## src/rtl/dac_channel_scheduler_pkg.sv

```systemverilog
// Shared constants, FSM encoding and channel-pick helpers for the DAC channel scheduler.
package dac_channel_scheduler_pkg;

    localparam logic [3:0] CMD_WRITE = 4'b0011;

    localparam logic [3:0] CH_A_ONEHOT = 4'b0001;
    localparam logic [3:0] CH_B_ONEHOT = 4'b0010;
    localparam logic [3:0] CH_C_ONEHOT = 4'b0100;
    localparam logic [3:0] CH_D_ONEHOT = 4'b1000;

    typedef enum logic [1:0] {
        ST_IDLE = 2'd0,
        ST_LOAD = 2'd1,
        ST_SEND = 2'd2,
        ST_WAIT = 2'd3
    } state_t;

    typedef struct packed {
        logic       found;
        logic [1:0] idx;
    } ch_pick_t;

    // Lowest set bit wins, giving ascending A..D service order.
    function automatic ch_pick_t pick_lowest(input logic [3:0] req);
        ch_pick_t p;
        p.found = 1'b0;
        p.idx   = 2'd0;
        for (int i = 3; i >= 0; i--) begin
            if (req[i]) begin
                p.found = 1'b1;
                p.idx   = 2'(i);
            end
        end
        return p;
    endfunction

    function automatic logic [23:0] make_word(input logic [1:0] ch, input logic [15:0] val);
        logic [3:0] onehot;
        onehot = 4'b0001 << ch;
        return {CMD_WRITE, onehot, val};
    endfunction

endpackage

```

## src/rtl/sample_tick_gen.sv

```systemverilog
// Free-running sample-rate timer: counts 0..SAMPLE_INTERVAL-1 and flags the last count.
// Latency: tick is combinational from the count register; no backpressure.
module sample_tick_gen #(
    parameter logic [15:0] SAMPLE_INTERVAL = 16'd1909
) (
    input  logic fpga_clock,
    input  logic rst,
    output logic tick
);

    localparam logic [15:0] LAST = SAMPLE_INTERVAL - 16'd1;

    logic [15:0] count_q;
    logic [15:0] count_d;

    always_comb begin
        count_d = (count_q == LAST) ? 16'd0 : count_q + 16'd1;
    end

    always_ff @(posedge fpga_clock or posedge rst) begin
        if (rst) begin
            count_q <= 16'd0;
        end else begin
            count_q <= count_d;
        end
    end

    assign tick = (count_q == LAST);

endmodule

```

## src/rtl/dac_channel_scheduler.sv

```systemverilog
// Time-shares one DAC SPI serialiser across four voices: snapshot on each sample tick, then one write per enabled channel.
// Latency: tick at T -> word at T+1, send pulse at T+2; sends FRAME_CYCLES+2 apart; ticks during a frame are dropped and flagged.
module dac_channel_scheduler
    import dac_channel_scheduler_pkg::*;
#(
    parameter logic [15:0] SAMPLE_INTERVAL = 16'd1909,
    parameter logic [15:0] FRAME_CYCLES    = 16'd60
) (
    input  logic        fpga_clock,
    input  logic        rst,
    input  logic [63:0] ch_data,
    input  logic [3:0]  ch_enable,
    output logic [23:0] dac_data_out,
    output logic        dac_send,
    output logic        sample_tick,
    output logic        frame_done,
    output logic        overrun
);

    localparam logic [15:0] WAIT_LAST = FRAME_CYCLES - 16'd1;

    state_t            state_q, state_d;
    logic [1:0]        ch_q, ch_d;
    logic [15:0]       wait_q, wait_d;
    logic [3:0][15:0]  snap_data_q, snap_data_d;
    logic [3:0]        snap_en_q, snap_en_d;
    logic [23:0]       data_q, data_d;
    logic              frame_done_q, frame_done_d;
    logic              overrun_q, overrun_d;

    logic [3:0][15:0]  ch_vals;
    ch_pick_t          first_pick;
    ch_pick_t          next_pick;

    sample_tick_gen #(
        .SAMPLE_INTERVAL(SAMPLE_INTERVAL)
    ) u_tick (
        .fpga_clock(fpga_clock),
        .rst       (rst),
        .tick      (sample_tick)
    );

    assign ch_vals    = ch_data;
    assign first_pick = pick_lowest(ch_enable);
    assign next_pick  = pick_lowest(snap_en_q & (4'b1110 << ch_q));

    always_ff @(posedge fpga_clock or posedge rst) begin
        if (rst) begin
            state_q      <= ST_IDLE;
            ch_q         <= 2'd0;
            wait_q       <= 16'd0;
            snap_data_q  <= '0;
            snap_en_q    <= 4'd0;
            data_q       <= 24'd0;
            frame_done_q <= 1'b0;
            overrun_q    <= 1'b0;
        end else begin
            state_q      <= state_d;
            ch_q         <= ch_d;
            wait_q       <= wait_d;
            snap_data_q  <= snap_data_d;
            snap_en_q    <= snap_en_d;
            data_q       <= data_d;
            frame_done_q <= frame_done_d;
            overrun_q    <= overrun_d;
        end
    end

    // The word register is loaded on the edge that enters LOAD, so it is
    // already valid during LOAD and holds through SEND and WAIT.
    always_comb begin
        state_d      = state_q;
        ch_d         = ch_q;
        wait_d       = wait_q;
        snap_data_d  = snap_data_q;
        snap_en_d    = snap_en_q;
        data_d       = data_q;
        frame_done_d = 1'b0;
        overrun_d    = overrun_q | (sample_tick & (state_q != ST_IDLE));
        case (state_q)
            ST_IDLE: begin
                if (sample_tick && first_pick.found) begin
                    snap_data_d = ch_vals;
                    snap_en_d   = ch_enable;
                    ch_d        = first_pick.idx;
                    data_d      = make_word(first_pick.idx, ch_vals[first_pick.idx]);
                    state_d     = ST_LOAD;
                end
            end
            ST_LOAD: begin
                state_d = ST_SEND;
            end
            ST_SEND: begin
                wait_d  = 16'd0;
                state_d = ST_WAIT;
            end
            ST_WAIT: begin
                if (wait_q == WAIT_LAST) begin
                    if (next_pick.found) begin
                        ch_d    = next_pick.idx;
                        data_d  = make_word(next_pick.idx, snap_data_q[next_pick.idx]);
                        state_d = ST_LOAD;
                    end else begin
                        frame_done_d = 1'b1;
                        state_d      = ST_IDLE;
                    end
                end else begin
                    wait_d = wait_q + 16'd1;
                end
            end
            default: begin
                state_d = ST_IDLE;
            end
        endcase
    end

    always_comb begin
        dac_send     = (state_q == ST_SEND);
        dac_data_out = data_q;
        frame_done   = frame_done_q;
        overrun      = overrun_q;
    end

endmodule

```

## config.mk

```make
export PLATFORM = ihp-sg13g2
export DESIGN_NAME = dac_channel_scheduler
export DESIGN_NICKNAME = d
export VERILOG_FILES = /design/src/rtl/dac_channel_scheduler_pkg.sv /design/src/rtl/sample_tick_gen.sv /design/src/rtl/dac_channel_scheduler.sv
export SDC_FILE = /design/constraint.sdc
export NUM_CORES = 1
export LEC_CHECK = 0
export BUFFER_PORTS_ARGS = -buffer_cell sg13g2_buf_4
export CAP_MARGIN = 20
export CORE_MARGIN = 22
export CORE_UTILIZATION = 35
export CTS_CLUSTER_DIAMETER = 60
export DETAILED_ROUTE_END_ITERATION = 12
export PLACE_DENSITY = 0.64
export SYNTH_ARGS = -nofsm -noshare
export SYNTH_HDL_FRONTEND = slang
export SYNTH_HIERARCHICAL = 1
export SYNTH_SLANG_ARGS = --single-unit
```

## constraint.sdc

```tcl
create_clock -name fpga_clock -period 5.8 [get_ports fpga_clock]
set_input_delay 0 -clock fpga_clock [delete_from_list [all_inputs] [get_ports fpga_clock]]
set_output_delay 0 -clock fpga_clock [all_outputs]
set_load 0.03 [all_outputs]
```

## ihp-sg13g2_excerpts/config.mk

```make
# Excerpt of ihp-sg13g2/config.mk
# The design's config.mk overrides what is set with ?=.
export DONT_USE_CELLS += \
sg13g2_lgcp_1 \
sg13g2_sighold \
sg13g2_slgcp_1 \
sg13g2_dfrbp_2
export IO_PLACER_V ?= Metal2
export IO_PLACER_H ?= Metal3
export CORE_MARGIN ?= 17.5
export PLACE_DENSITY ?= 0.65
export MIN_ROUTING_LAYER    ?= Metal2
export MAX_ROUTING_LAYER    ?= Metal5
```

## ihp-sg13g2_excerpts/tech.lef

```lef
# Excerpt of ihp-sg13g2/lef/sg13g2_tech.lef
LAYER Metal1
  TYPE ROUTING ;
  DIRECTION HORIZONTAL ;
  PITCH 0.42 ;
  WIDTH 0.16 ;
END Metal1
LAYER Metal2
  TYPE ROUTING ;
  DIRECTION VERTICAL ;
  PITCH 0.48 ;
  WIDTH 0.20 ;
END Metal2
LAYER Metal3
  TYPE ROUTING ;
  DIRECTION HORIZONTAL ;
  PITCH 0.42 ;
  WIDTH 0.20 ;
END Metal3
LAYER Metal4
  TYPE ROUTING ;
  DIRECTION VERTICAL ;
  PITCH 0.48 ;
  WIDTH 0.20 ;
END Metal4
LAYER Metal5
  TYPE ROUTING ;
  DIRECTION HORIZONTAL ;
  PITCH 0.42 ;
  WIDTH 0.20 ;
END Metal5
# Excerpt of ihp-sg13g2/lef/sg13g2_stdcell.lef
SITE CoreSite
  CLASS CORE ;
  SIZE 0.48 BY 3.78 ;
END CoreSite
```

## ihp-sg13g2_excerpts/setRC.tcl

```tcl
# Excerpt of ihp-sg13g2/setRC.tcl
# Resistance in kohm and capacitance in pF, per um of wire. Final timing uses extracted values instead.
set_layer_rc -layer Metal2 -resistance 2.53519E-03 -capacitance 1.69121E-04
set_layer_rc -layer Metal3 -resistance 1.54329E-03 -capacitance 1.82832E-04
set_layer_rc -layer Metal4 -resistance 6.31424E-04 -capacitance 1.66454E-04
set_layer_rc -layer Metal5 -resistance 6.84051E-04 -capacitance 8.57431E-05
set_wire_rc -signal -resistance 2.07259E-03 -capacitance 1.73072E-04
set_wire_rc -clock -resistance 2.48603E-03 -capacitance 1.44812E-04
```

## ihp-sg13g2_excerpts/cells.lib

```liberty
/* An excerpt, not the whole library; the values are those that the flow read. Cells: for some kinds
   of gate, the type with the most total area after synthesis of the first run. Some cells of the
   worst setup path after layout of the first run are included. Some of that path's arcs have their
   delay table, in full. Of an arc's conditions, only those that set its delay on the path are kept.
   Other cells, attributes and tables are omitted. */
/* ihp-sg13g2/lib/sg13g2_stdcell_typ_1p20V_25C.lib */
library (sg13g2_stdcell_typ_1p20V_25C) {
  delay_model : table_lookup;
  capacitive_load_unit (1,pf);
  leakage_power_unit : "1pW";
  time_unit : "1ns";
  voltage_unit : "1V";
  nom_temperature : 25;
  nom_voltage : 1.2;
  operating_conditions (sg13g2_stdcell_typ_1p20V_25C) {
    process : 1;
    temperature : 25;
    voltage : 1.2;
  }
  lu_table_template (TIMING_DELAY_7x7ds1) {
    variable_1 : input_net_transition;
    variable_2 : total_output_net_capacitance;
  }
  cell (sg13g2_dfrbpq_1) {
    area : 48.9888;
    cell_leakage_power : 510.516;
    pin (Q) {
      direction : "output";
      function : "IQ";
      timing () {
        related_pin : "CLK";
        timing_sense : non_unate;
        timing_type : rising_edge;
        cell_rise (TIMING_DELAY_7x7ds1) {
          index_1 ("0.0186, 0.0966, 0.174, 0.3294, 0.6408, 1.263, 2.5074");
          index_2 ("0.001, 0.0234, 0.039, 0.0648, 0.108, 0.18, 0.3");
          values ( \
            "0.156312, 0.221556, 0.264872, 0.336742, 0.456284, 0.655461, 0.98727", \
            "0.193883, 0.259702, 0.303134, 0.374646, 0.494267, 0.693571, 1.02603", \
            "0.219552, 0.28525, 0.328671, 0.400172, 0.519756, 0.718981, 1.05283", \
            "0.258003, 0.323679, 0.367198, 0.438686, 0.558207, 0.75734, 1.0894", \
            "0.313349, 0.378983, 0.422406, 0.494019, 0.613563, 0.812697, 1.14462", \
            "0.389671, 0.455303, 0.498808, 0.570266, 0.689911, 0.889149, 1.22102", \
            "0.492522, 0.55849, 0.601935, 0.673454, 0.793027, 0.992345, 1.32417" \
          );
        }
      }
    }
    pin (CLK) {
      direction : "input";
      capacitance : 0.00276968;
    }
    pin (D) {
      direction : "input";
      capacitance : 0.00141962;
    }
    pin (RESET_B) {
      direction : "input";
      capacitance : 0.00508666;
    }
    ff (IQ,IQN) {
      clear : "RESET_B'";
      clocked_on : "CLK";
      next_state : "D";
    }
  }
  cell (sg13g2_mux2_1) {
    area : 18.144;
    cell_leakage_power : 246.339;
    pin (X) {
      direction : "output";
      function : "(!S*A0)+(S*A1)";
      timing () {
        related_pin : "S";
        timing_sense : negative_unate;
        timing_type : combinational;
        when : "(A0 * !A1)";
        cell_rise (TIMING_DELAY_7x7ds1) {
          index_1 ("0.0186, 0.0966, 0.174, 0.3294, 0.6408, 1.263, 2.5074");
          index_2 ("0.001, 0.0234, 0.039, 0.0648, 0.108, 0.18, 0.3");
          values ( \
            "0.115562, 0.184804, 0.228487, 0.300162, 0.420002, 0.619189, 0.950864", \
            "0.148863, 0.218209, 0.261906, 0.333675, 0.453421, 0.652689, 0.984593", \
            "0.169573, 0.238893, 0.282511, 0.354227, 0.473924, 0.673092, 1.00505", \
            "0.198968, 0.268352, 0.312032, 0.383808, 0.503451, 0.702602, 1.03451", \
            "0.239616, 0.309238, 0.352924, 0.424786, 0.544443, 0.743686, 1.07545", \
            "0.291374, 0.361519, 0.405289, 0.477068, 0.596893, 0.796155, 1.12786", \
            "0.354329, 0.426147, 0.46997, 0.541779, 0.661602, 0.861093, 1.19323" \
          );
        }
      }
    }
    pin (A0) {
      direction : "input";
      capacitance : 0.00278055;
    }
    pin (A1) {
      direction : "input";
      capacitance : 0.00288461;
    }
    pin (S) {
      direction : "input";
      capacitance : 0.00505031;
    }
  }
  cell (sg13g2_nand3_1) {
    area : 9.072;
    cell_leakage_power : 87.1848;
    pin (Y) {
      direction : "output";
      function : "!(A*B*C)";
    }
    pin (A) {
      direction : "input";
      capacitance : 0.00287977;
    }
    pin (B) {
      direction : "input";
      capacitance : 0.00300949;
    }
    pin (C) {
      direction : "input";
      capacitance : 0.00297917;
    }
  }
  cell (sg13g2_nor2_1) {
    area : 7.2576;
    cell_leakage_power : 82.9235;
    pin (Y) {
      direction : "output";
      function : "!(A+B)";
    }
    pin (A) {
      direction : "input";
      capacitance : 0.00304068;
    }
    pin (B) {
      direction : "input";
      capacitance : 0.00291906;
    }
  }
  cell (sg13g2_nor3_2) {
    area : 16.3296;
    pin (Y) {
      direction : "output";
      function : "!(A+B+C)";
      timing () {
        related_pin : "B";
        timing_sense : negative_unate;
        timing_type : combinational;
        cell_rise (TIMING_DELAY_7x7ds1) {
          index_1 ("0.0186, 0.0966, 0.174, 0.3294, 0.6408, 1.263, 2.5074");
          index_2 ("0.001, 0.0468, 0.078, 0.1296, 0.216, 0.36, 0.6");
          values ( \
            "0.0646975, 0.269395, 0.406645, 0.633352, 1.01275, 1.64505, 2.69874", \
            "0.0892436, 0.298488, 0.43628, 0.663492, 1.04352, 1.67575, 2.72967", \
            "0.103805, 0.324675, 0.46273, 0.689967, 1.07028, 1.70316, 2.75697", \
            "0.121817, 0.374676, 0.516109, 0.744561, 1.12484, 1.75806, 2.81241", \
            "0.144463, 0.459076, 0.61494, 0.853322, 1.23753, 1.87139, 2.92623", \
            "0.178861, 0.584793, 0.771326, 1.04058, 1.44919, 2.09473, 3.1501", \
            "0.233236, 0.762208, 1.00207, 1.33103, 1.8054, 2.50736, 3.5984" \
          );
        }
      }
    }
    pin (A) {
      direction : "input";
      capacitance : 0.00575969;
    }
    pin (B) {
      direction : "input";
      capacitance : 0.0057518;
    }
    pin (C) {
      direction : "input";
      capacitance : 0.00557185;
    }
  }
  cell (sg13g2_o21ai_1) {
    area : 9.072;
    cell_leakage_power : 126.64;
    pin (Y) {
      direction : "output";
      function : "!((A1+A2)*B1)";
    }
    pin (A1) {
      direction : "input";
      capacitance : 0.00337155;
    }
    pin (A2) {
      direction : "input";
      capacitance : 0.0033406;
    }
    pin (B1) {
      direction : "input";
      capacitance : 0.00320963;
    }
  }
}
```

# [Use of the excerpt's cells after synthesis of the first run]
[synth_cell_usage] lib_cell="dfrbpq_1" count=126 area_um2=6172.6
[synth_cell_usage] lib_cell="mux2_1" count=87 area_um2=1578.5
[synth_cell_usage] lib_cell="o21ai_1" count=56 area_um2=508.0
[synth_cell_usage] lib_cell="nand3_1" count=44 area_um2=399.2
[synth_cell_usage] lib_cell="nor2_1" count=50 area_um2=362.9
[synth_cell_usage] lib_cell="nor3_2" count=2 area_um2=32.7
[synth_cell_usage] lib_cell="types not in the excerpt (30)" count=315 area_um2=3211.3
[synth_cell_usage] lib_cell="all cells" count=680 area_um2=12265.2

# [Worst setup path after layout of the first run, arc by arc]
# Loads are pin plus wire capacitance. Wire resistance can move a delay away from a plain table lookup.
[layout_path_start] kind="reg-to-reg" launch_clk_at_ns=0.3732
[layout_arcs] lib_cell="dfrbpq_1" pins="CLK to Q" edges="rise to rise" input_wire_delay_ns=0.0000 in_slew_ns=0.0244 fanout=5 load_cap_pF=0.0214 cell_delay_ns=0.2185
[layout_arcs] lib_cell="and3_2" pins="B to X" edges="rise to rise" input_wire_delay_ns=0.0002 in_slew_ns=0.0941 fanout=5 load_cap_pF=0.0190 cell_delay_ns=0.1875
[layout_arcs] lib_cell="nand3_1" pins="B to Y" edges="rise to fall" input_wire_delay_ns=0.0002 in_slew_ns=0.0630 fanout=1 load_cap_pF=0.0084 cell_delay_ns=0.1140
[layout_arcs] lib_cell="nor3_2" pins="B to Y" edges="fall to rise" input_wire_delay_ns=0.0001 in_slew_ns=0.0987 fanout=4 load_cap_pF=0.0234 cell_delay_ns=0.1918
[layout_arcs] lib_cell="nor2b_1" pins="B_N to Y" edges="rise to rise" input_wire_delay_ns=0.0003 in_slew_ns=0.1782 fanout=2 load_cap_pF=0.0103 cell_delay_ns=0.1823
[layout_arcs] lib_cell="nand2_2" pins="A to Y" edges="rise to fall" input_wire_delay_ns=0.0001 in_slew_ns=0.1041 fanout=2 load_cap_pF=0.0091 cell_delay_ns=0.0717
[layout_arcs] lib_cell="buf_1" pins="A to X" edges="fall to fall" input_wire_delay_ns=0.0001 in_slew_ns=0.0521 fanout=8 load_cap_pF=0.0391 cell_delay_ns=0.1573
[layout_arcs] lib_cell="buf_1" pins="A to X" edges="fall to fall" input_wire_delay_ns=0.0002 in_slew_ns=0.1259 fanout=7 load_cap_pF=0.0489 cell_delay_ns=0.2064
[layout_arcs] lib_cell="buf_1" pins="A to X" edges="fall to fall" input_wire_delay_ns=0.0014 in_slew_ns=0.1562 fanout=6 load_cap_pF=0.0309 cell_delay_ns=0.1751
[layout_arcs] lib_cell="buf_1" pins="A to X" edges="fall to fall" input_wire_delay_ns=0.0004 in_slew_ns=0.1022 fanout=8 load_cap_pF=0.0522 cell_delay_ns=0.2073
[layout_arcs] lib_cell="mux2_1" pins="S to X" edges="fall to rise" input_wire_delay_ns=0.0009 in_slew_ns=0.1658 fanout=1 load_cap_pF=0.0034 cell_delay_ns=0.1747
[layout_path_end] arrival_ns=2.2636 required_time_ns=6.0477 path_slack_ns=3.7841

==> summary.md, run 1 <==
| Metric | Value |
|---|---|
| Failing checks | `fanout limit` |
| GP Congestion | `0.520` |
| Die X | `~230 µm` |
| Initial antenna violation count | `0` |
| Metal4 Wirelength | `approximately 740 µm` |
| Cell variety after synth | `36` |
| Setup TNS | `0 ns` |
| Worst Path Max Fanout | `8` |
| Core footprint | `roughly 0.035 mm²` |
| Worst Setup Path Type | `reg -> reg` |
| Global route overflow | `0` |
| Wire per inst | `~29 µm` |
| Area grow syn2layout | `32.1%` |
| DRC viols | `0` |
| Max Clock Skew | `0.00919 ns` |
| Well Taps | `0` |
| Sequential-to-total area share from yosys stat | `50.3%` |
| Hold Buf Count CTS | `slightly below 70` |
| DRT Metal2 WL | `~14 mm` |
| Clock transition at path regs | `~0.02 ns` |
| Final Hold Fails | `0` |
| Worst r2r dst | `snap_data_q[11]$_DFFE_PP0P_` |
| Hold WC Path Type | `in -> reg` |
| TritonCTS buffer count | `49` |
| Outcome | `finished, violations left` |
| Max-fanout violation count | `1` |
| Layout filler cell count | `1960` |
| R2R Setup Slk | `3.78 ns` |
| Synth Instances | `between 600 and 700` |
| Storage cell area | `between 0.006 and 0.007 mm²` |
| H-tree Lvls | `5` |
| Root Buffer | `buf_8` |
| Vias | `about 5500` |
| Diode count | `0` |
| Final setup viols | `0` |
| Worst hold path endpoint | `snap_data_q[9]$_DFFE_PP0P_` |
| Achievable Freq | `496 MHz` |
| Fin nets | `between 900 and 1000` |
| Period minus WS final | `about 2.0 ns` |
| TritonRoute pass-1 iters | `4` |
| Worst-Skew Late Latency | `around 0.37 ns` |
| FF+latch count, synth | `126` |
| Worst r2r src | `u_tick/count_q[4]$_DFF_PP0_` |
| Avg Inst Size Synth | `18.0 µm²` |
| Overall routing resource usage | `under 10%` |
| Worst hold path depth | `3` |
| Main synth FF type | `dfrbpq_1` |
| Post-DP HPWL | `19.6 mm` |
| Global-route wire length before repair | `around 41 mm` |
| Clk sinks | `roughly 130` |
| Tot Pwr | `between 0.002 and 0.0025 W` |
| Port buffer count | `95` |
| Power per Cell Area | `between 150 and 200 mW/mm²` |
| Nature of the critical path endpoint | `register` |
| Cts repair resizes | `0` |
| Die height | `about 230 µm` |
| Crit start category | `register` |
| Routed wl Metal3 | `~12 mm` |
| TritonCTS clock tree | `built` |
| Initial core utilization | `a little over a third` |
| Worst vdd ir | `about 1.4 mV` |
| Final cell count without fillers | `between 900 and 1000` |
| CTS Buffer Depth | `3` |
| Detailed Route Iter0 Violations | `roughly 180` |
| Total Die Area | `roughly 0.053 mm²` |
| DRT Wirelength | `roughly 26 mm` |
| IO Pins | `slightly below 100` |
| Share of post-route cells with drive strength above 1 | `between 15 and 20%` |
| Hold path start | `ch_data[9]` |
| Max-slew violation count | `0` |
| Final worst-path cycle share | `34.8%` |
| Vias per cell | `between 5 and 6` |
| Worst-Margin Slew | `roughly 0.46 ns` |
| Unrepaired setup endpoints after global routing | `false` |
| Vias in the first global route | `a little over 6000` |
| Yosys warnings | `4` |
| Slew HR | `81.6%` |
| Core Util, Final | `46.9%` |
| Mapped Area | `0.0123 mm²` |
| Max-cap viol count | `0` |
| Multi-input gate area | `approximately 0.0054 mm²` |
| WHS | `approximately 0.21 ns` |
| Data arrival time of the critical path | `approximately 2.3 ns` |
| WP data required | `6.05 ns` |
| Largest net degree at the start of global routing | `17` |
| Final antenna-violating net count | `0` |
| Number of placement rows | `49` |
| Reg2Reg Depth | `10` |
| Setup bufs post-CTS | `0` |
| Leak pwr | `1280 nW` |
| Placed Cells | `slightly below 800` |
-- metal layers --
metal / part of all wire (%) / vias to the layer above / GRT usage [%]
Metal1: - / 2922 / -
Metal5: 0 / - / 0
Metal2: 52 / 2486 / 15.8
Metal3: 45 / 81 / 10.9
Metal4: 2.8 / 0 / 0.391
-- registers in the layout (all words and copies together) (netlist names) --
name	cells
snap_data_q	64
frame_done	1
u_tick/count_q	16
snap_en_q	3
ch_q	2
overrun	1
dac_data_out	21
state_q	2
wait_q	16
-- worst max-delay path by stage --
stage / startpoint / endpoint / slack, ns / cells after the start
6_report: u_tick/count_q[4]$_DFF_PP0_ / snap_data_q[11]$_DFFE_PP0P_ / 3.78 / 10
5_1_grt: ch_q[0]$_DFFE_PP0P_ / dac_data_out[14]$_DFFE_PP0P_ / 3.58 / 8
4_1_cts: u_tick/count_q[4]$_DFF_PP0_ / snap_data_q[61]$_DFFE_PP0P_ / 3.75 / 10
3_5_place_dp: u_tick/count_q[4]$_DFF_PP0_ / snap_data_q[11]$_DFFE_PP0P_ / 3.79 / 10
3_3_place_gp: u_tick/count_q[4]$_DFF_PP0_ / snap_data_q[21]$_DFFE_PP0P_ / 3.82 / 10
2_1_floorplan: rst / ch_q[0]$_DFFE_PP0P_ / 3.70 / 1
-- where the power goes --
part / switching (W) / total (W) / internal [W]
registers: 0.00000442 / 0.00118 / 0.00118
clock network: 0.000325 / 0.00114 / 0.000817
logic: 0.0000577 / 0.000132 / 0.0000745
total: 0.000387 / 0.00246 / 0.00207
-- cell families (layout without fill, tap and decap cells) --
| logic type | after synthesis | after routing | share of synthesized area, % |
|---|---|---|---|
| AO/OA/AOI/OAI | 126 | 126 | 10.4 |
| AND/OR/NAND/NOR | 236 | 236 | 17.1 |
| buffers and inverters | 76 | 310 | 5.99 |
| multiplexers | 87 | 87 | 12.9 |
| other | 1 | 2 | 0.0592 |
| XOR/XNOR | 28 | 28 | 3.31 |
| flip-flops | 126 | 126 | 50.3 |
-- critical path, stage by stage (launching register included) --
cell,delay (ns)
dfrbpq_1,0.22
and3_2,0.19
nand3_1,0.11
nor3_2,0.19
nor2b_1,0.18
nand2_2,0.07
buf_1,0.16
buf_1,0.21
buf_1,0.18
buf_1,0.21
mux2_1,0.17
-- through the flow --
step,instance area (µm²),setup WS [ns]
global route,16200,3.58
CTS,16200,3.75
global placement,13600,3.82
detailed placement,13600,3.79
finish,16200,3.78
floorplan,12300,3.70
-- layout by cell type, fill, tap and decap left out, types with 14 or more instances in the layout --
cell	instances
dfrbpq_1	126
buf_4	95
mux2_1	87
buf_1	72
dlygate4sd3_1	69
o21ai_1	56
nor2_1	50
nand2_1	48
nand3_1	44
a21oi_1	38
nand2b_1	36
buf_8	33
inv_1	25
xor2_1	19
a21o_1	18
buf_16	16
and2_1	14
-- cells in the mapped netlist, types with 2 or more instances --
cell | n | area, µm²
a21oi_1 | 38 | 345
buf_16 | 2 | 90.7
a21o_1 | 18 | 229
nor3_1 | 5 | 45.4
buf_4 | 6 | 87.1
nand2_2 | 2 | 21.8
nand2_1 | 48 | 348
nor3_2 | 2 | 32.7
or2_1 | 5 | 45.4
a22oi_1 | 4 | 43.4
buf_1 | 19 | 138
mux2_1 | 87 | 1580
xnor2_1 | 9 | 131
nand3_1 | 44 | 399
nor2_1 | 50 | 363
xor2_1 | 19 | 276
and2_1 | 14 | 127
buf_2 | 22 | 200
o21ai_1 | 56 | 508
nand4_1 | 12 | 131
nand2b_1 | 36 | 327
or4_1 | 3 | 43.5
nor2b_1 | 4 | 36.3
a221oi_1 | 10 | 145
nor4_2 | 4 | 87.1
buf_8 | 4 | 94.3
dfrbpq_1 | 126 | 6170
inv_1 | 23 | 125
-- final cells by class --
type                    instances  area share, %
repair buffers                236           18.7
clock buffers                  49           9.28
tie cells                       2         0.0896
multi-input cells             477           33.0
flip-flops and latches        126           38.1
inverters                      23          0.773
clock inverters                 2         0.0672
Note: power is estimated with default switching activity, not from simulation.
==> inputs of run 2 (changes only) <==
--- a/config.mk
+++ b/config.mk
@@ -11,7 +11,7 @@
 export CORE_UTILIZATION = 35
 export CTS_CLUSTER_DIAMETER = 60
 export DETAILED_ROUTE_END_ITERATION = 12
-export PLACE_DENSITY = 0.64
+export PLACE_DENSITY = 0.66
 export SYNTH_ARGS = -nofsm -noshare
 export SYNTH_HDL_FRONTEND = slang
 export SYNTH_HIERARCHICAL = 1
==> constraint.sdc (replaced) <==
create_clock -name fpga_clock -period 1.66 [get_ports fpga_clock]
set_input_delay 0 -clock fpga_clock [delete_from_list [all_inputs] [get_ports fpga_clock]]
set_output_delay 0 -clock fpga_clock [all_outputs]
set_load 0.03 [all_outputs]
==> summary.md, run 2 (same netlist as run 1, synthesis figures left out) <==
| Metric | Value |
|---|---|
| Failing checks | `fanout limit` |
| Number of placement rows | `49 (unchanged)` |
| Reg2Reg Depth | `8 (-2)` |
| Max-cap viol count | `0 (unchanged)` |
| Worst hold path depth | `3 (unchanged)` |
| Port buffer count | `95 (unchanged)` |
| Worst-Margin Slew | `0.412 ns (-0.0507 ns)` |
| Final antenna-violating net count | `0 (unchanged)` |
| DRC viols | `0 (unchanged)` |
| Max-fanout violation count | `1 (unchanged)` |
| Vias | `5662 (+3.2%)` |
| Slew HR | `83.6% (+2.0 points)` |
| Sequential share of power | `48.2% (about the same)` |
| Clk sinks | `126 (unchanged)` |
| Total Die Area | `0.0535 mm² (unchanged)` |
| Unrepaired setup endpoints after global routing | `false` |
| Wire per inst | `28.3 µm (-0.94%)` |
| Max Clock Skew | `0.00916 ns (-0.0000284 ns)` |
| Max FFs per register | `64 (unchanged)` |
| Worst Setup Path Type | `reg -> reg` |
| Core footprint | `0.0346 mm² (unchanged)` |
| Largest net degree at the start of global routing | `17 (unchanged)` |
| R2R Setup Slk | `0.18 ns (-3.60 ns)` |
| Hold path start | `ch_data[55]` |
| DRT Wirelength | `26.5 mm (+1.2%)` |
| Worst vdd ir | `10.3 mV (+620%)` |
| Core Util, Final | `47.5% (+0.65 points)` |
| Area grow syn2layout | `33.9%` |
| TritonRoute pass-1 iters | `5 (+1)` |
| Data arrival time of the critical path | `1.71 ns (-0.55 ns)` |
| Period minus WS final | `1.48 ns (-0.535 ns)` |
| Worst-Skew Late Latency | `0.37 ns (about the same)` |
| Initial antenna violation count | `0 (unchanged)` |
| Root Buffer | `buf_8` |
| IO Pins | `98 (unchanged)` |
| Share of post-route cells with drive strength above 1 | `18.4% (+1.5 points)` |
| TritonCTS clock tree | `built` |
| Max-slew violation count | `0 (unchanged)` |
| Final worst-path cycle share | `89.2% (+54 points)` |
| Worst Path Max Fanout | `7 (-1)` |
| Diode count | `0 (unchanged)` |
| Die X | `231 µm (unchanged)` |
| Die height | `231 µm (unchanged)` |
| Nature of the critical path endpoint | `register` |
| Most frequent cells in the layout | `126 x dfrbpq_1, 98 x buf_4, 87 x mux2_1` |
| Commonest non-fill, non-tap cell in the layout | `dfrbpq_1` |
| Leak pwr | `1270 nW (-1.1%)` |
| TritonCTS buffer count | `49 (unchanged)` |
| Switching Share | `15.7% (-0.063 points)` |
| Vias in the first global route | `5932 (-1.7%)` |
| Worst r2r src | `wait_q[7]$_DFFE_PP0P_` |
| Achievable Freq | `675 MHz (+36%)` |
| Vias per cell | `6.06 (+0.95%)` |
| Global-route wire length before repair | `40.9 mm (+0.26%)` |
| Cell internal pwr | `0.00724 W (+250%)` |
| Final Hold Fails | `0 (unchanged)` |
| Clock Power Share | `46.3% (-0.2 points)` |
| Cts repair resizes | `0 (unchanged)` |
| Setup TNS | `0 ns (unchanged)` |
| Worst hold path endpoint | `snap_data_q[55]$_DFFE_PP0P_` |
| Well Taps | `0 (unchanged)` |
| Crit start category | `register` |
| Outcome | `finished, violations left` |
| Global route overflow | `0 (unchanged)` |
| Switch Pwr | `0.00134 W (+250%)` |
| Detailed Route Iter0 Violations | `272 (+48%)` |
| Post-DP HPWL | `19.9 mm (+1.6%)` |
| Worst r2r dst | `ch_q[0]$_DFFE_PP0P_` |
| Fin nets | `1005 (+2.0%)` |
| Initial core utilization | `35.5% (unchanged)` |
| WP data required | `1.89 ns (-4.16 ns)` |
| WHS | `0.210 ns (+0.00347 ns)` |
| Clock transition at path regs | `0.02 ns (about the same)` |
| Overall routing resource usage | `6.69% (+0.061 points)` |
| CTS Buffer Depth | `3 (unchanged)` |
| Power per Cell Area | `522 mW/mm² (+240%)` |
| Combinational Power Share | `5.5% (about the same)` |
| GP Congestion | `0.513 (-1.3%)` |
| H-tree Lvls | `5 (unchanged)` |
| Final setup viols | `0 (unchanged)` |
| Largest Register | `snap_data_q` |
| Hold WC Path Type | `in -> reg` |
==> run 2: cell types whose count changed in the layout (fill, tap and decap cells not counted), moves of 2 or more <==
| cell | previous run | this run |
|---|---|---|
| buf_4 | 95 | 98 |
| buf_1 | 72 | 77 |
| buf_2 | 0 | 10 |
| buf_8 | 33 | 35 |
==> run 2: through the flow <==
| stage | setup WS (ns) | cells | power, W | area [µm²] |
|---|---|---|---|---|
| 5_1_grt | 0.0460 | 935 | 0.00882 | 16400 |
| 3_5_place_dp | 0.132 | 814 | 0.00453 | 13800 |
| 6_report | 0.179 | 935 | 0.00858 | 16400 |
| 2_1_floorplan | 0.00446 | 681 | 0.00433 | 12300 |
| 3_3_place_gp | 0.142 | 814 | 0.00453 | 13800 |
| 4_1_cts | 0.0953 | 934 | 0.00862 | 16400 |
==> run 2: worst max path at each step <==
stage	from	to	slack [ns]	cells after the start
2_1_floorplan	u_tick/count_q[0]$_DFF_PP0_	snap_data_q[17]$_DFFE_PP0P_	0.004	8
3_3_place_gp	wait_q[3]$_DFFE_PP0P_	ch_q[0]$_DFFE_PP0P_	0.14	8
3_5_place_dp	wait_q[3]$_DFFE_PP0P_	ch_q[0]$_DFFE_PP0P_	0.13	8
4_1_cts	wait_q[3]$_DFFE_PP0P_	ch_q[0]$_DFFE_PP0P_	0.1	8
5_1_grt	u_tick/count_q[0]$_DFF_PP0_	sample_tick	0.05	6
6_report	wait_q[7]$_DFFE_PP0P_	ch_q[0]$_DFFE_PP0P_	0.18	8
==> run 2: timing repair <==
| action | 4_1_cts | 5_1_grt |
|---|---|---|
| endpoints found under the hold margin | 86 | 0 |
| hold buffers | 69 | 0 |
| setup buffers | 0 | 1 |
| setup endpoints to repair | 0 | 1 |
==> run 2: worst max-delay path, stage by stage (launching register included) <==
cell	delay, ns
dfrbpq_1	0.20
or4_1	0.22
nor4_2	0.14
nand4_1	0.23
nand2_2	0.18
buf_8	0.13
buf_1	0.11
nor2_1	0.05
a21oi_1	0.09
==> run 2: area by class of cell <==
class / instances / area, µm²
inverter: 23 / 127
timing repair buffer: 256 / 3250
clock buffer: 49 / 1500
sequential: 126 / 6170
tie: 2 / 14.5
clock inverter: 2 / 10.9
fill: 1980 / 18200
multi-input combinational: 477 / 5350
==> run 2: power by group through the flow <==
| stage | Sequential [W] | Combinational (W) | Clock (W) |
|---|---|---|---|
| floorplan | 0.00420 | 0.000130 | 0 |
| global placement | 0.00417 | 0.000363 | 0 |
| detailed placement | 0.00417 | 0.000366 | 0 |
| CTS | 0.00414 | 0.000472 | 0.00401 |
| global route | 0.00414 | 0.000508 | 0.00417 |
| finish | 0.00414 | 0.000471 | 0.00398 |
==> run 2: metal layers <==
metal	track usage (%)	wire length (µm)	share of wire (%)	up-vias
Metal1	-	-	-	2965
Metal2	17.0	14100	53	2560
Metal3	10.4	11400	43	134
Metal4	0.171	961	3.6	3
Metal5	0	7	0.026	-
==> inputs of run 3 (changes only) <==
--- a/config.mk
+++ b/config.mk
@@ -7,6 +7,7 @@
 export LEC_CHECK = 0
 export BUFFER_PORTS_ARGS = -buffer_cell sg13g2_buf_4
 export CAP_MARGIN = 20
+export CORE_ASPECT_RATIO = 1.2
 export CORE_MARGIN = 22
 export CORE_UTILIZATION = 35
 export CTS_CLUSTER_DIAMETER = 60
==> summary.md, run 3 (same netlist as run 1, synthesis figures left out) <==
| Metric | Value |
|---|---|
| Outcome | `finished, violations left` |
| Failing checks | `fanout limit` |
| Vias in the first global route | `5944 (+0.20%)` |
| Final Hold Fails | `0 (unchanged)` |
| Clock transition at path regs | `0.02 ns (about the same)` |
| Total Die Area | `0.0535 mm² (+0.13%)` |
| IO Pins | `98 (unchanged)` |
| Final antenna-violating net count | `0 (unchanged)` |
| CTS Buffer Depth | `3 (unchanged)` |
| Vias | `5556 (-1.9%)` |
| Area grow syn2layout | `34.0% (about the same)` |
| Post-DP HPWL | `19.5 mm (-2.2%)` |
| Worst hold path depth | `3 (unchanged)` |
| Commonest non-fill, non-tap cell in the layout | `dfrbpq_1` |
| Worst-Skew Late Latency | `0.37 ns (about the same)` |
| Worst r2r dst | `snap_data_q[54]$_DFFE_PP0P_` |
| Most frequent cells in the layout | `125 x dfrbpq_1, 97 x buf_4, 87 x mux2_1` |
| R2R Setup Slk | `0.15 ns (-0.03 ns)` |
| DRT Wirelength | `25.6 mm (-3.3%)` |
| Final setup viols | `0 (unchanged)` |
| Die height | `249 µm (+7.7%)` |
| Hold WC Path Type | `in -> reg` |
| Max Clock Skew | `0.00892 ns (-0.000247 ns)` |
| Share of post-route cells with drive strength above 1 | `18.5% (+0.087 points)` |
| Hold path start | `ch_data[31]` |
| Largest Register | `snap_data_q` |
| WP data required | `1.91 ns (+0.02 ns)` |
| Detailed Route Iter0 Violations | `230 (-15%)` |
| Max-cap viol count | `0 (unchanged)` |
| GR Metal4 Demand/Resource | `0.308% (+0.14 points)` |
| Tot Pwr | `0.00857 W (-0.17%)` |
| Worst hold path endpoint | `snap_data_q[31]$_DFFE_PP0P_` |
| Metal2 Use GR | `16.4% (-0.59 points)` |
| Fin nets | `1006 (+0.10%)` |
| Worst Setup Path Type | `reg -> reg` |
| Well Taps | `0 (unchanged)` |
| CP max stage delay | `0.22 ns (about the same)` |
| Vias per cell | `5.94 (-2.0%)` |
| DRC viols | `0 (unchanged)` |
| Number of placement rows | `54 (+10%)` |
| Final worst-path cycle share | `91.2% (+2.0 points)` |
| Diode count | `0 (unchanged)` |
| Metal3 Usage GRT | `10.5% (+0.12 points)` |
| Global-route wire length before repair | `39.7 mm (-2.9%)` |
| Period minus WS final | `1.51 ns (+0.0335 ns)` |
| Wire per inst | `27.3 µm (-3.4%)` |
| Worst vdd ir | `15.0 mV (+45%)` |
| Crit-path cells | `and3_2 -> nand3_1 -> nor3_2 -> nor2b_2 -> nand2_2 -> buf_1 -> buf_1 -> mux2_1` |
| Power per Cell Area | `521 mW/mm² (-0.19%)` |
| Core footprint | `0.0348 mm² (+0.57%)` |
| CP top delay family | `simple AND/OR/NAND/NOR gates` |
| Core Util, Final | `47.2% (-0.26 points)` |
| Final Instance Area | `0.0164 mm² (about the same)` |
| Worst Path Max Fanout | `8 (+1)` |
| Initial core utilization | `35.3% (-0.20 points)` |
| Setup TNS | `0 ns (unchanged)` |
| GP Congestion | `0.515 (+0.27%)` |
| Crit start category | `register` |
| Unrepaired setup endpoints after global routing | `false` |
| Critical Path Most Common Cell | `buf_1` |
| Reg2Reg Depth | `8 (unchanged)` |
| TritonCTS buffer count | `49 (unchanged)` |
| Root Buffer | `buf_8` |
| Global route overflow | `0 (unchanged)` |
| Nature of the critical path endpoint | `register` |
| H-tree Lvls | `5 (unchanged)` |
| Achievable Freq | `660 MHz (-2.2%)` |
| Max-fanout violation count | `1 (unchanged)` |
| Leak pwr | `1290 nW (+1.3%)` |
| Slew HR | `85.7% (+2.1 points)` |
| Largest net degree at the start of global routing | `17 (unchanged)` |
| TritonCTS clock tree | `built` |
| Overall routing resource usage | `6.64% (-0.059 points)` |
| Worst-Margin Slew | `0.358 ns (-0.0534 ns)` |
| Clk sinks | `126 (unchanged)` |
| Port buffer count | `95 (unchanged)` |
| Worst r2r src | `u_tick/count_q[4]$_DFF_PP0_` |
| Data arrival time of the critical path | `1.76 ns (+0.05 ns)` |
| CP Buf/Inv Count | `2 (unchanged)` |
| Layout filler cell count | `1974 (-0.30%)` |
| Max-slew violation count | `0 (unchanged)` |
| Slowest-stage cell, CP | `dfrbpq_1` |
| Max FFs per register | `64 (unchanged)` |
| Area after DPL | `0.0138 mm² (about the same)` |
| Most Crowded Layer GR | `Metal2` |
| Die X | `215 µm (-7.1%)` |
| Initial antenna violation count | `0 (unchanged)` |
| TritonRoute pass-1 iters | `4 (-1)` |
-- run 3: power by group --
group | internal, W | switching, W
Sequential | 0.00412 | 0.0000142
Clock | 0.00285 | 0.00111
Combinational | 0.000266 | 0.000205
-- run 3: final cells by class --
cell class / count / area [µm²] / share of cell area [%]
Clock inverter: 2 / 10.9 / 0.0662
Clock buffer: 49 / 1500 / 9.15
Tie cell: 2 / 14.5 / 0.0883
Multi-Input combinational cell: 477 / 5350 / 32.6
Inverter: 23 / 127 / 0.773
Timing Repair Buffer: 257 / 3250 / 19.8
Sequential cell: 126 / 6170 / 37.6
-- run 3: worst register-to-register path, stage delays in order (launching register included) --
cell      delay [ns]
dfrbpq_1        0.22
and3_2          0.19
nand3_1         0.11
nor3_2          0.12
nor2b_2         0.15
nand2_2         0.12
buf_1           0.14
buf_1           0.19
mux2_1          0.17
-- run 3: worst max path at each step --
stage	start	depth (start not counted)	end	slack, ns
2_1_floorplan	u_tick/count_q[0]$_DFF_PP0_	8	snap_data_q[17]$_DFFE_PP0P_	0.004
3_3_place_gp	u_tick/count_q[4]$_DFF_PP0_	8	dac_data_out[15]$_DFFE_PP0P_	0.14
3_5_place_dp	u_tick/count_q[4]$_DFF_PP0_	8	dac_data_out[0]$_DFFE_PP0P_	0.10
4_1_cts	u_tick/count_q[4]$_DFF_PP0_	8	dac_data_out[0]$_DFFE_PP0P_	0.07
5_1_grt	u_tick/count_q[4]$_DFF_PP0_	9	dac_data_out[9]$_DFFE_PP0P_	0.0005
6_report	u_tick/count_q[4]$_DFF_PP0_	8	snap_data_q[54]$_DFFE_PP0P_	0.15
-- run 3: metal layers --
metal / part of all wire (%) / wire length [µm] / up-vias
Metal5: 0 / 0 / -
Metal4: 3.7 / 948 / 0
Metal3: 43 / 11100 / 107
Metal2: 53 / 13600 / 2491
Metal1: - / - / 2958
-- run 3: stage by stage --
step | worst slack [ns] | hold slack, ns | std cells
6_report | 0.146 | 0.209 | 936
3_3_place_gp | 0.138 | 0.197 | 814
4_1_cts | 0.0722 | 0.175 | 934
2_1_floorplan | 0.00446 | 0.123 | 681
5_1_grt | 0.000503 | 0.169 | 936
3_5_place_dp | 0.101 | 0.197 | 814
-- run 3: what timing repair did --
item / 4_1_cts / 5_1_grt
setup buffers: 0 / 2
endpoints found under the setup margin: 0 / 20
resized for setup: 0 / 4
endpoints found under the hold margin: 87 / 0
hold buffers: 69 / 0
